===== config.mk =====
export PLATFORM = ihp-sg13g2
export DESIGN_NAME = rr_lock_arbiter_flat
export DESIGN_NICKNAME = d
export VERILOG_FILES = /design/src/rtl/rr_arb_pkg.sv /design/src/rtl/rr_lock_arbiter_if.sv /design/src/rtl/rr_pick.sv /design/src/rtl/rr_lock_arbiter.sv /design/src/flat_wrapper.sv
export SDC_FILE = /design/constraint.sdc
export NUM_CORES = 1
export LEC_CHECK = 0
export ABC_CLOCK_PERIOD_IN_PS = 1200
export BUFFER_PORTS_ARGS = -buffer_cell sg13g2_buf_4
export CAP_MARGIN = 20
export CELL_PAD_IN_SITES_DETAIL_PLACEMENT = 1
export CELL_PAD_IN_SITES_GLOBAL_PLACEMENT = 2
export CORE_AREA = 18 18 81 84
export CTS_CLUSTER_SIZE = 8
export DETAILED_ROUTE_END_ITERATION = 10
export DIE_AREA = 0 0 99 102
export GPL_TIMING_DRIVEN = 0
export PLACE_DENSITY_LB_ADDON = 0.1
export SYNTH_ARGS = -nofsm -noshare
export SYNTH_HDL_FRONTEND = slang
export SYNTH_SLANG_ARGS = --single-unit

===== constraint.sdc =====
create_clock -name clk -period 1.2 [get_ports clk]
set_clock_uncertainty 0.2 [all_clocks]
set_input_delay 0.06 -clock clk [delete_from_list [all_inputs] [get_ports clk]]
set_output_delay 0.06 -clock clk [all_outputs]
set_load 0.03 [all_outputs]

===== src/rtl/rr_arb_pkg.sv =====
// rtl/rr_arb_pkg.sv - shared types and constants for the round-robin lock arbiter
package rr_arb_pkg;

   typedef enum logic {
      IDLE = 1'b0,
      BUSY = 1'b1
   } arb_state_e;

   localparam int NREQ_DEF = 4;
   localparam int GID_W    = 2;

endpackage


===== src/rtl/rr_lock_arbiter_if.sv =====
// rtl/rr_lock_arbiter_if.sv - request/grant bundle between requesters and the arbiter
interface rr_lock_arbiter_if import rr_arb_pkg::*; #(
   parameter int NREQ = NREQ_DEF
);
   logic             stall;
   logic [NREQ-1:0]  req;
   logic             done;
   logic [NREQ-1:0]  grant;
   logic             grant_valid;
   logic [GID_W-1:0] grant_id;
   logic             timeout_err;

   modport master (
      output stall, req, done,
      input  grant, grant_valid, grant_id, timeout_err
   );

   modport slave (
      input  stall, req, done,
      output grant, grant_valid, grant_id, timeout_err
   );
endinterface


===== src/rtl/rr_pick.sv =====
// rtl/rr_pick.sv - rotate-priority encoder: first set request at or above ptr, wrapping
module rr_pick import rr_arb_pkg::*; (
   input  logic [NREQ_DEF-1:0] req,
   input  logic [GID_W-1:0]    ptr,
   output logic [NREQ_DEF-1:0] winner,
   output logic [GID_W-1:0]    idx
);

   always_comb begin
      logic             found;
      logic [GID_W-1:0] cand;
      winner = '0;
      idx    = '0;
      found  = 1'b0;
      cand   = ptr;
      for (int i = 0; i < NREQ_DEF; i++) begin
         // GID_W-bit addition wraps 3 -> 0 on its own
         cand = ptr + GID_W'(i);
         if (!found && req[cand]) begin
            found       = 1'b1;
            winner[cand] = 1'b1;
            idx         = cand;
         end
      end
   end

endmodule


===== src/rtl/rr_lock_arbiter.sv =====
// rtl/rr_lock_arbiter.sv - locking round-robin arbiter; optional watchdog via ARB_TIMEOUT_EN
module rr_lock_arbiter import rr_arb_pkg::*; #(
   parameter int NREQ    = NREQ_DEF,
   parameter int TIMEOUT = 15
) (
   input  logic             clk,
   input  logic             reset,
   rr_lock_arbiter_if.slave arb
);

   if (NREQ != NREQ_DEF || TIMEOUT < 2 || TIMEOUT > 255) begin : g_bad_param
      $error("rr_lock_arbiter: NREQ must be 4 and TIMEOUT in 2..255");
   end

   arb_state_e       state_q, state_d;
   logic [NREQ-1:0]  grant_q, grant_d;
   logic [GID_W-1:0] grant_id_q, grant_id_d;
   logic [GID_W-1:0] ptr_q, ptr_d;
   logic [NREQ-1:0]  pick_winner;
   logic [GID_W-1:0] pick_idx;
   logic             timeout_hit;

   rr_pick u_pick (
      .req    (arb.req),
      .ptr    (ptr_q),
      .winner (pick_winner),
      .idx    (pick_idx)
   );

`ifdef ARB_TIMEOUT_EN
   logic [7:0] timer_q, timer_d;
   logic       timeout_err_q;

   assign timeout_hit = (state_q == BUSY) && !arb.stall && !arb.done &&
                        (timer_q == 8'(TIMEOUT - 1));

   always_comb begin
      timer_d = timer_q;
      if (!arb.stall) begin
         if (state_q == IDLE && state_d == BUSY) begin
            timer_d = '0;
         end else if (state_q == BUSY && !arb.done) begin
            timer_d = timer_q + 8'd1;
         end
      end
   end

   always_ff @(posedge clk) begin
      if (!reset) begin
         timer_q       <= '0;
         timeout_err_q <= 1'b0;
      end else begin
         timer_q       <= timer_d;
         timeout_err_q <= timeout_hit;
      end
   end

   assign arb.timeout_err = timeout_err_q;
`else
   assign timeout_hit     = 1'b0;
   assign arb.timeout_err = 1'b0;
`endif

   always_ff @(posedge clk) begin
      if (!reset) begin
         state_q    <= IDLE;
         grant_q    <= '0;
         grant_id_q <= '0;
         ptr_q      <= '0;
      end else begin
         state_q    <= state_d;
         grant_q    <= grant_d;
         grant_id_q <= grant_id_d;
         ptr_q      <= ptr_d;
      end
   end

   always_comb begin
      state_d = state_q;
      if (!arb.stall) begin
         case (state_q)
            IDLE:    if (|arb.req) state_d = BUSY;
            BUSY:    if (arb.done || timeout_hit) state_d = IDLE;
            default: state_d = IDLE;
         endcase
      end
   end

   // ptr only advances on release, so a holder keeps priority order stable
   always_comb begin
      grant_d    = grant_q;
      grant_id_d = grant_id_q;
      ptr_d      = ptr_q;
      if (!arb.stall) begin
         if (state_q == IDLE && |arb.req) begin
            grant_d    = pick_winner;
            grant_id_d = pick_idx;
         end else if (state_q == BUSY && (arb.done || timeout_hit)) begin
            grant_d = '0;
            ptr_d   = grant_id_q + GID_W'(1);
         end
      end
   end

   assign arb.grant       = grant_q;
   assign arb.grant_valid = |grant_q;
   assign arb.grant_id    = grant_id_q;

endmodule


===== src/flat_wrapper.sv =====
// flat-port wrapper written by rule: the top's interface ports become plain ports
module rr_lock_arbiter_flat import rr_arb_pkg::*;
#(
   parameter int NREQ    = NREQ_DEF,
   parameter int TIMEOUT = 15
)
  (clk, reset, arb_stall, arb_req, arb_done, arb_grant, arb_grant_valid, arb_grant_id, arb_timeout_err);
  rr_lock_arbiter_if #(.NREQ(NREQ)) arb_i ();
  input  logic clk;
  input  logic reset;
  input wire logic [$bits(arb_i.stall)-1:0] arb_stall;
  input wire logic [$bits(arb_i.req)-1:0] arb_req;
  input wire logic [$bits(arb_i.done)-1:0] arb_done;
  output wire logic [$bits(arb_i.grant)-1:0] arb_grant;
  output wire logic [$bits(arb_i.grant_valid)-1:0] arb_grant_valid;
  output wire logic [$bits(arb_i.grant_id)-1:0] arb_grant_id;
  output wire logic [$bits(arb_i.timeout_err)-1:0] arb_timeout_err;
  assign arb_i.stall = arb_stall;
  assign arb_i.req = arb_req;
  assign arb_i.done = arb_done;
  assign arb_grant = arb_i.grant;
  assign arb_grant_valid = arb_i.grant_valid;
  assign arb_grant_id = arb_i.grant_id;
  assign arb_timeout_err = arb_i.timeout_err;
  rr_lock_arbiter #(.NREQ(NREQ), .TIMEOUT(TIMEOUT)) u_core (.clk(clk), .reset(reset), .arb(arb_i));
endmodule

# Word-level counts from Yosys, hierarchy flattened
# Cells that the tools add are included.
[totals]
regBits = 9
in_bits = 8
output_inout_bits = 8
elab_cells = 72
[classes]
n_addsub = 4
magnitude_cmp = 8
mux = 32
n_bitwise = 6
n_reduce_logical = 18
[op_table]
columns = ["op", "n"]
rows = [
  ["two-way mux 4 bit", 6],
  ["two-way mux 1 bit", 13],
  ["less-than comparator 2 x 3 -> 1 bit (second input constant)", 4],
  ["OR 4 bit", 3],
  ["logical AND 1 bit", 9],
  ["binary-select mux 1 bit (select 2 bit)", 4],
  ["demux 1 bit (select 2 bit)", 4],
  [">= comparator 2 x 1 -> 1 bit (second input constant)", 4],
  ["two-way mux 2 bit", 4],
  ["OR reduction 4 bit", 2],
  ["adder 2 x 1 -> 2 bit (second input constant)", 2],
  ["adder 2 bit (second input constant)", 2],
  ["AND reduction 2 bit", 2],
  ["logical NOT 1 bit", 3],
  ["inverter 1 bit", 3],
  ["AND reduction 3 bit", 1],
  ["one-hot mux 1 bit (2 select lines)", 1],
  ["nonzero test 2 bit", 1],
]

# Logic depth before layout (Yosys ltp)
# Gate-level depths: netlist of run 1.
[depth]
ltp_word = 13
depth_mapped = 5
depth_no_buf = 4

# Modules after synthesis
# Synthesis of run 1 repeated with hierarchy kept, for this count alone.
[hier_totals]
cells_unflattened = 80
area_unflattened_um2 = 1166.5
[modules_own_cells]
columns = ["mod", "n_inst", "cells_per_inst", "area_per_inst_um2", "seq_area_each_um2"]
rows = [
  ["rr_lock_arbiter", 1, 49, 840.0, 440.9],
  ["rr_pick", 1, 31, 326.5, 0.0],
]

# Least setup slack after synthesis of run 1
# OpenSTA, ideal clock, no wires.
[synth_path]
path_kind = "register -> register"
startpoint = "reg u_core.state_q"
endpoint = "reg u_core.grant_q[3], in the netlist u_core.arb.grant[3]"
setup_ns = 0.124
arrival_ns = 0.640
setup_slack_ns = 0.236
stages_incl_launch_ff = 5
n_path_buf = 0
cell_sequence = "dfrbpq_1 -> nor2_2 -> nor2b_1 -> nand4_1 -> a21oi_1"
[synth_between]
elab_chain_cells = 4
word_cells_on_any_way = 6
classes_between = "mux: 1; bitwise: 1; reduce/logical: 4"
[synth_lines]
columns = ["element", "line_no", "source"]
rows = [
  ["start: declaration", "rr_lock_arbiter.sv:15", "arb_state_e state_q, state_d;"],
  ["start signal: assignment", "rr_lock_arbiter.sv:71", "state_q <= state_d;"],
  ["inverter 1 bit", "rr_lock_arbiter.sv:95", "if (state_q == IDLE && |arb.req) begin"],
  ["logical AND 1 bit", "rr_lock_arbiter.sv:95", ""],
  ["nonzero test 2 bit (no source line)", "-", ""],
  ["AND reduction 2 bit (no source line)", "-", ""],
  ["end signal: assignment", "rr_lock_arbiter.sv:72", "grant_q <= grant_d;"],
  ["end: declaration", "rr_lock_arbiter.sv:16", "logic [NREQ-1:0] grant_q, grant_d;"],
]
# Several ways; a longest one is shown, not always the timed one.
# A chain may end at the register's enable or synchronous reset.

# Final worst setup path of run 1
[layout_path]
startpoint = "in arb_req[1]"
endpoint = "reg u_core.grant_q[1], in the netlist u_core.arb.grant[1]"
[layout_between]
elab_chain_cells = 13
word_cells_on_any_way = 29
classes_between = "mux: 16; bitwise: 3; reduce/logical: 10"
[layout_lines]
columns = ["element", "line_no", "source"]
rows = [
  ["start: declaration", "flat_wrapper.sv:12", "input wire logic [$bits(arb_i.req)-1:0] arb_req;"],
  ["binary-select mux 1 bit (select 2 bit)", "rr_pick.sv:19", "if (!found && req[cand]) begin"],
  ["two-way mux 1 bit (implied by the code)", "rr_pick.sv:19", ""],
  ["two-way mux 1 bit", "rr_pick.sv:19", ""],
  ["logical NOT 1 bit", "rr_pick.sv:19", ""],
  ["logical AND 1 bit", "rr_pick.sv:19", ""],
  ["two-way mux 1 bit", "rr_pick.sv:19", ""],
  ["logical NOT 1 bit", "rr_pick.sv:19", ""],
  ["logical AND 1 bit", "rr_pick.sv:19", ""],
  ["two-way mux 1 bit", "rr_pick.sv:19", ""],
  ["logical NOT 1 bit", "rr_pick.sv:19", ""],
  ["logical AND 1 bit", "rr_pick.sv:19", ""],
  ["two-way mux 4 bit", "rr_pick.sv:19", ""],
  ["two-way mux 4 bit", "rr_lock_arbiter.sv:95", ""],
]
# Several ways; a longest one is shown, not always the timed one. The select of a mux whose other input is x is not followed.

==> metrics.md, run 1 <==
| Metric | Value |
|---|---|
| Synthesis Warnings | 1 |
| Clock buffer depth | 2 |
| Antenna violations before repair | 0 |
| First-pass GRT wire length | between 4 and 5 mm |
| Max Cap Violations | 0 |
| Post-synth top area share | 37.6% |
| Crit end category | register |
| Largest net degree at the start of global routing | 9 |
| Failing checks | hold timing |
| HP Start | arb_stall |
| Num Clock Sinks | 9 |
| Clock Latency Late Sink | between 0.15 and 0.2 ns |
| Final setup violation count | 0 |
| Most frequent cells after synthesis | a21oi_1 (15), dfrbpq_1 (9), nor2_1 (8) |
| Top Ports | 16 |
| Die Wd | 99 µm |
| Final hold slack | -0.00323 ns |
| Remaining global-route overflow | 0 |
| DIE AREA | 10100 µm² |
| Least-Margin Pin Slew | 0.176 ns |
| R2R Setup Slk | ~0.086 ns |
| Sequential-to-total area share from yosys stat | 37.6% |
| Leak | around 150 nW |
| Final wirelength | about 2.8 mm |
| Core Rows | 17 |
| Comb pwr share | 20.0% |
| Minimum clock period | 1.11 ns |
| Drt pass-1 iters | 4 |
| Sequential power share | 60.5% |
| Internal | 0.000541 W |
| Setup TNS | 0 ns |
| Via Count | 689 |
| Most frequent cell after synthesis | a21oi_1 |
| Root Buffer | buf_2 |
| Synth Cell Area | 1170 µm² |
| Slew HR | 93.0% |
| Flops & latches, synth | 9 |
| Num tapcells | 0 |
| Power share of the clock group | 19.5% |
| TritonCTS buffer count | 3 |
| Type of origin of the critical path | primary input |
| Fin crit share | 92.8% |
| Synthesized area per cell | 13.3 µm² |
| # placed instances | 114 |
| Post-Syn Instances | 88 |
| Run status | finished, violations left |
| Setup CP Type | primary input to register |
| Worst-path clk slew | 0.08 ns |
| PortBufs | 13 |
| CTS tree | built |
| Hold EP | u_core.arb.grant[0] |
| # diodes | 0 |
| Post-synth top area cell | dfrbpq_1 |
| Unrepaired setup endpoints after global routing | no |
| R2R cell count | 6 |
| Worst min-delay path class | primary input to register |
| Psw | roughly 0.00017 W |
| Core ar. | 4010 µm² |
| Final count of hold timing violations | 2 |
| Initial Util | 29.3% |
| Setup WS pre-CTS | ~0.072 ns |
| Main flop type after synthesis | dfrbpq_1 |
| Max-fanout violation count | 0 |
| Routed Antenna Nets | 0 |
| Drt wl/cell | 22.5 µm |
| F_max | 898 MHz |
| Area contributors post-synth | dfrbpq_1 (38%), a21oi_1 (12%), o21ai_1 (5.4%) |
| Pwr dens | around 440 nW/µm² |
| Die H | 102 µm |
| Placed wire-length estimate | 2.19 mm |
| Share of layout cells above drive strength 1 | roughly 22% |
| Routability cong. | 0.455 |
| R2r startpoint | u_core.ptr_q[1] |
| CP arrival | 0.96 ns |
| Sw Ratio | 23.6% |
| # DRC | 0 |
| Vias in the first global route | 745 |
| Critical Path Fanout Max | 8 |
| Reg2reg end | u_core.arb.grant_id[1] |
| Worst endpoint required time | 1.05 ns |
| Max H-tree Level | 1 |
| DR vias/cell | 5.51 |
| Worst ir drop on vdd | roughly 0.0037 V |
| Filler cells | 305 |
| Layout Nets | about 130 |
| Worst hold stages | 5 |
| Tot GR Track Use | 4.32% |
| Non-filler cells, final | 125 |
| Slew Viols, Final | 0 |
| Area Overhead vs Synth | 36.5% |
| Iteration-0 DRC Markers | 97 |
| Yosys cell types | 27 |
| Worst setup margin | between 0.08 and 0.09 ns |
## power by group through the flow
stage | logic [W] | clock network, W | registers [W]
floorplan | 0.0000645 | 0 | 0.000445
global placement | 0.000123 | 0 | 0.000437
detailed placement | 0.000128 | 0 | 0.000437
CTS | 0.000139 | 0.000144 | 0.000428
global route | 0.000157 | 0.000163 | 0.000429
finish | 0.000142 | 0.000138 | 0.000429
## cell type report
class,count,area [µm²],area share [%]
buffer,5,58.1,3.62
clock inverter,1,5.44,0.340
multi-input combinational,67,637,39.8
inverter,5,29.0,1.81
sequential,9,443,27.6
timing repair buffer,25,330,20.6
clock buffer,3,27.2,1.70
tie,10,72.6,4.53
## timing repair
item | in CTS | in global routing
endpoints found under the setup margin | 0 | 6
setup buffers | 0 | 2
hold buffers | 5 | 0
resized for setup | 0 | 6
hold endpoints to repair | 9 | 0
## worst max-delay path by stage
| stage | from | endpoint | slack (ns) | cells past startpoint |
|---|---|---|---|---|
| after CTS | u_core.ptr_q[1] | u_core.arb.grant_id[1] | 0.02 | 6 |
| after global routing | arb_req[1] | u_core.arb.grant[3] | 0.01 | 7 |
| after global placement | u_core.state_q | u_core.arb.grant[3] | 0.12 | 4 |
| final | arb_req[1] | u_core.arb.grant[1] | 0.09 | 6 |
| after floorplan | u_core.state_q | u_core.arb.grant[3] | 0.24 | 4 |
| after detailed placement | arb_req[0] | u_core.arb.grant[3] | 0.07 | 6 |
## sequential cells by signal (all words and copies together), names as in the netlist
| name | flops |
|---|---|
| u_core.state_q | 1 |
| u_core.arb.grant | 4 |
| u_core.ptr_q | 2 |
| u_core.arb.grant_id | 2 |
## cells in the final DEF (no fill, tap or decap), drive strengths merged
cell type / count
or4: 1
buf: 28
dfrbpq: 9
tielo: 1
inv: 6
nand2b: 5
tiehi: 9
nand2: 5
dlygate4sd3: 5
xnor2: 1
nor4: 1
nor3: 2
nor2: 9
a221oi: 1
a21oi: 15
nand3: 5
a22oi: 2
nand4: 1
nor2b: 2
and2: 4
o21ai: 7
nand3b: 1
or2: 4
or3: 1
## worst max-delay path, cell delays in order
cell and delay, ns:
dlygate4sd3_1 0.35, buf_4 0.11, nand2b_1 0.06, o21ai_1 0.16
nand3_1 0.13, a21oi_1 0.09
## metal layers
metal,wire length [µm],global-route usage (%),vias up
Metal1,-,-,372
Metal3,1130,6.02,15
Metal2,1580,11.7,302
Metal4,106,0.141,0
Metal5,0,0,-
## cell families after synthesis
group | after synthesis | synth area share [%]
AO/OA/AOI/OAI | 25 | 20.1
flip-flops | 9 | 37.6
other | 2 | 1.24
XOR/XNOR | 1 | 1.24
buffers and inverters | 10 | 7.26
AND/OR/NAND/NOR | 41 | 32.6
## metrics by stage
stage / utilization [%] / power [W] / instance area [µm²] / hold slack [ns]
final: 40.0 / 0.000709 / 1600 / -0.00323
after global routing: 40.0 / 0.000748 / 1600 / 0.00711
after CTS: 39.2 / 0.000711 / 1570 / -0.0200
after detailed placement: 36.3 / 0.000565 / 1460 / 0.0261
after global placement: 35.4 / 0.000560 / 1420 / 0.0253
after floorplan: - / 0.000509 / 1230 / -0.0529
(Power assumes the default switching activity.)
==> inputs of run 2 (changes only) <==
ABC_CLOCK_PERIOD_IN_PS = 1400   (was 1200)
clock period = 1.4 ns   (was 1.2 ns; I/O delays follow)
==> run 2 against run 1 <==
Compared with the run above: the run now ends clean; wire length increased by 2.1%; first-iteration DRC count increased by 13%; flip-flop and latch count unchanged; cell count increased by 0.80%; largest power group unchanged.
==> metrics.md, run 2 (synthesis results as in run 1) <==
| Metric | Value |
|---|---|
| Unrepaired setup endpoints after global routing | no |
| Crit-path cells | dlygate4sd3_1, buf_4, buf_1, nor4_2, buf_1, nor2b_2, nand4_1, a21oi_1 |
| # placed instances | 114 (unchanged) |
| F_max | 778 MHz |
| Core Rows | 17 (unchanged) |
| Final setup violation count | 0 (unchanged) |
| Die H | 102 µm (unchanged) |
| DIE AREA | 10100 µm² (unchanged) |
| Num Clock Sinks | 9 (unchanged) |
| Filler cells | 309 (+1.3%) |
| Largest register FFs | 4 (unchanged) |
| CP endpoint | u_core.arb.grant[3] |
| Setup TNS | 0 ns (unchanged) |
| DR vias/cell | 5.48 (-0.51%) |
| Minimum clock period | 1.29 ns |
| Antenna violations before repair | 0 (unchanged) |
| Worst setup startpoint | arb_req[3] |
| Via Count | 691 (+0.29%) |
| Top Ports | 16 (unchanged) |
| Pwr dens | 380 nW/µm² (-14%) |
| Worst endpoint required time | 1.25 ns (+0.20 ns) |
| Routed Antenna Nets | 0 (unchanged) |
| CTS tree | built |
| Slew Viols, Final | 0 (unchanged) |
| Worst min-delay path class | primary input to register |
| Max Cap Violations | 0 (unchanged) |
| Final count of hold timing violations | 0 (-2) |
| Placed wire-length estimate | 2.19 mm (unchanged) |
| Num tapcells | 0 (unchanged) |
| Remaining global-route overflow | 0 (unchanged) |
| # DRC | 0 (unchanged) |
| Most common library cell in the layout ignoring fill and taps | a21oi_1 |
| First-pass GRT wire length | 4.70 mm (+0.15%) |
| Non-filler cells, final | 126 (+0.80%) |
| Setup WS pre-CTS | 0.262 ns (+0.190 ns) |
| Die Wd | 99 µm (unchanged) |
| Layout Nets | 135 (+0.75%) |
| Setup CP Type | primary input to register |
| Slew HR | 93.5% (+0.53 points) |
| PortBufs | 13 (unchanged) |
| Worst ir drop on vdd | 0.00316 V (-14%) |
| R2R cell count | 6 (unchanged) |
| Post-layout util | 40.1% (+0.14 points) |
| Crit end category | register |
| TritonCTS buffer count | 3 (unchanged) |
| Initial Util | 29.3% (unchanged) |
| Iteration-0 DRC Markers | 110 (+13%) |
| Routability cong. | 0.455 (unchanged) |
| Crit-path most repeated cell | buf_1 |
| CP max stage delay | 0.35 ns (about the same) |
| Leak | 145 nW (-0.81%) |
| Type of origin of the critical path | primary input |
| Worst-path clk slew | 0.08 ns (about the same) |
| Root Buffer | buf_2 |
| Final wirelength | 2.87 mm (+2.1%) |
| Fin crit share | 91.9% |
| Max-fanout violation count | 0 (unchanged) |
| Tot GR Track Use | 4.36% (+0.042 points) |
| Largest net degree at the start of global routing | 9 (unchanged) |
| Run status | complete, no violations |
| CP arrival | 1.13 ns (+0.17 ns) |
| Area Overhead vs Synth | 36.9% |
| Reg2reg end | u_core.arb.grant_id[1] |
| Clock Latency Late Sink | 0.18 ns (about the same) |
| Worst path slowest cell | dlygate4sd3_1 |
| R2R Setup Slk | 0.23 ns (+0.14 ns) |
| Share of layout cells above drive strength 1 | 19.8% (-2.6 points) |
| R2r startpoint | u_core.ptr_q[1] |
| Critical Path Fanout Max | 8 (unchanged) |
| Core ar. | 4010 µm² (unchanged) |
| Most frequent cells in the layout | a21oi_1 (15), buf_4 (13), dfrbpq_1 (9), tiehi (9), nor2_1 (8) |
| Drt pass-1 iters | 4 (unchanged) |
| Max H-tree Level | 1 (unchanged) |
| Drt wl/cell | 22.8 µm (+1.3%) |
| Vias in the first global route | 738 (-0.94%) |
| Least-Margin Pin Slew | 0.163 ns (-0.0132 ns) |
| Clock buffer depth | 2 (unchanged) |
| # diodes | 0 (unchanged) |
| Worst setup margin | 0.114 ns (+0.0278 ns) |
run 2: cell types whose count changed in the layout (fill, tap and decap cells not counted), sizes merged:
cell         change
dlygate4sd3      +1
run 2: repair_timing:
action                     4_1_cts  5_1_grt
setup endpoints to repair        0        1
hold endpoints to repair         9        0
hold buffers                     6        0
gates resized for setup          0        2
setup buffers                    0        2
run 2: metal layers:
layer,vias up,track usage (%),routed length (µm)
Metal5,-,0,0
Metal4,0,0,141
Metal3,22,5.83,1110
Metal2,296,12.3,1610
Metal1,373,-,-
run 2: power by group:
group          switching [W]  internal [W]  total [W]
clock              0.0000746     0.0000452   0.000120
combinational      0.0000637     0.0000593   0.000123
sequential        0.00000682      0.000360   0.000367
run 2: area by class of cell:
cell class                 instances  area [µm²]  share of cell area [%]
tie                               10        72.6                    4.51
buffer                             5        58.1                    3.61
sequential                         9         441                    27.4
timing repair buffer              26         339                    21.1
multi-input combinational         67         637                    39.6
clock buffer                       3        27.2                    1.69
inverter                           5        27.2                    1.69
clock inverter                     1        5.44                   0.339
run 2: how the worst min path moves through the flow:
stage                   from                endpoint  slack [ns]  cells after the start
floorplan              reset  u_core.arb.grant_id[0]       -0.04                      2
finish              arb_done         u_core.ptr_q[1]        0.06                      6
global route        arb_done         u_core.ptr_q[1]        0.08                      6
global placement       reset  u_core.arb.grant_id[0]        0.04                      3
detailed placement     reset  u_core.arb.grant_id[0]        0.04                      3
CTS                 arb_done         u_core.ptr_q[1]        0.07                      6
run 2: per-stage QoR:
| step | cell area [µm²] | hold slack (ns) | total power, W |
|---|---|---|---|
| after global placement | 1420 | 0.0353 | 0.000480 |
| final | 1610 | 0.0639 | 0.000610 |
| after detailed placement | 1460 | 0.0361 | 0.000484 |
| after global routing | 1610 | 0.0815 | 0.000643 |
| after floorplan | 1230 | -0.0429 | 0.000437 |
| after CTS | 1590 | 0.0651 | 0.000612 |
run 2: worst max-delay path, delay by kind of cell:
kind                   cells  cell delay (ns)
buffers and inverters      4             0.68
AO/OA/AOI/OAI              1             0.08
AND/OR/NAND/NOR            3             0.30
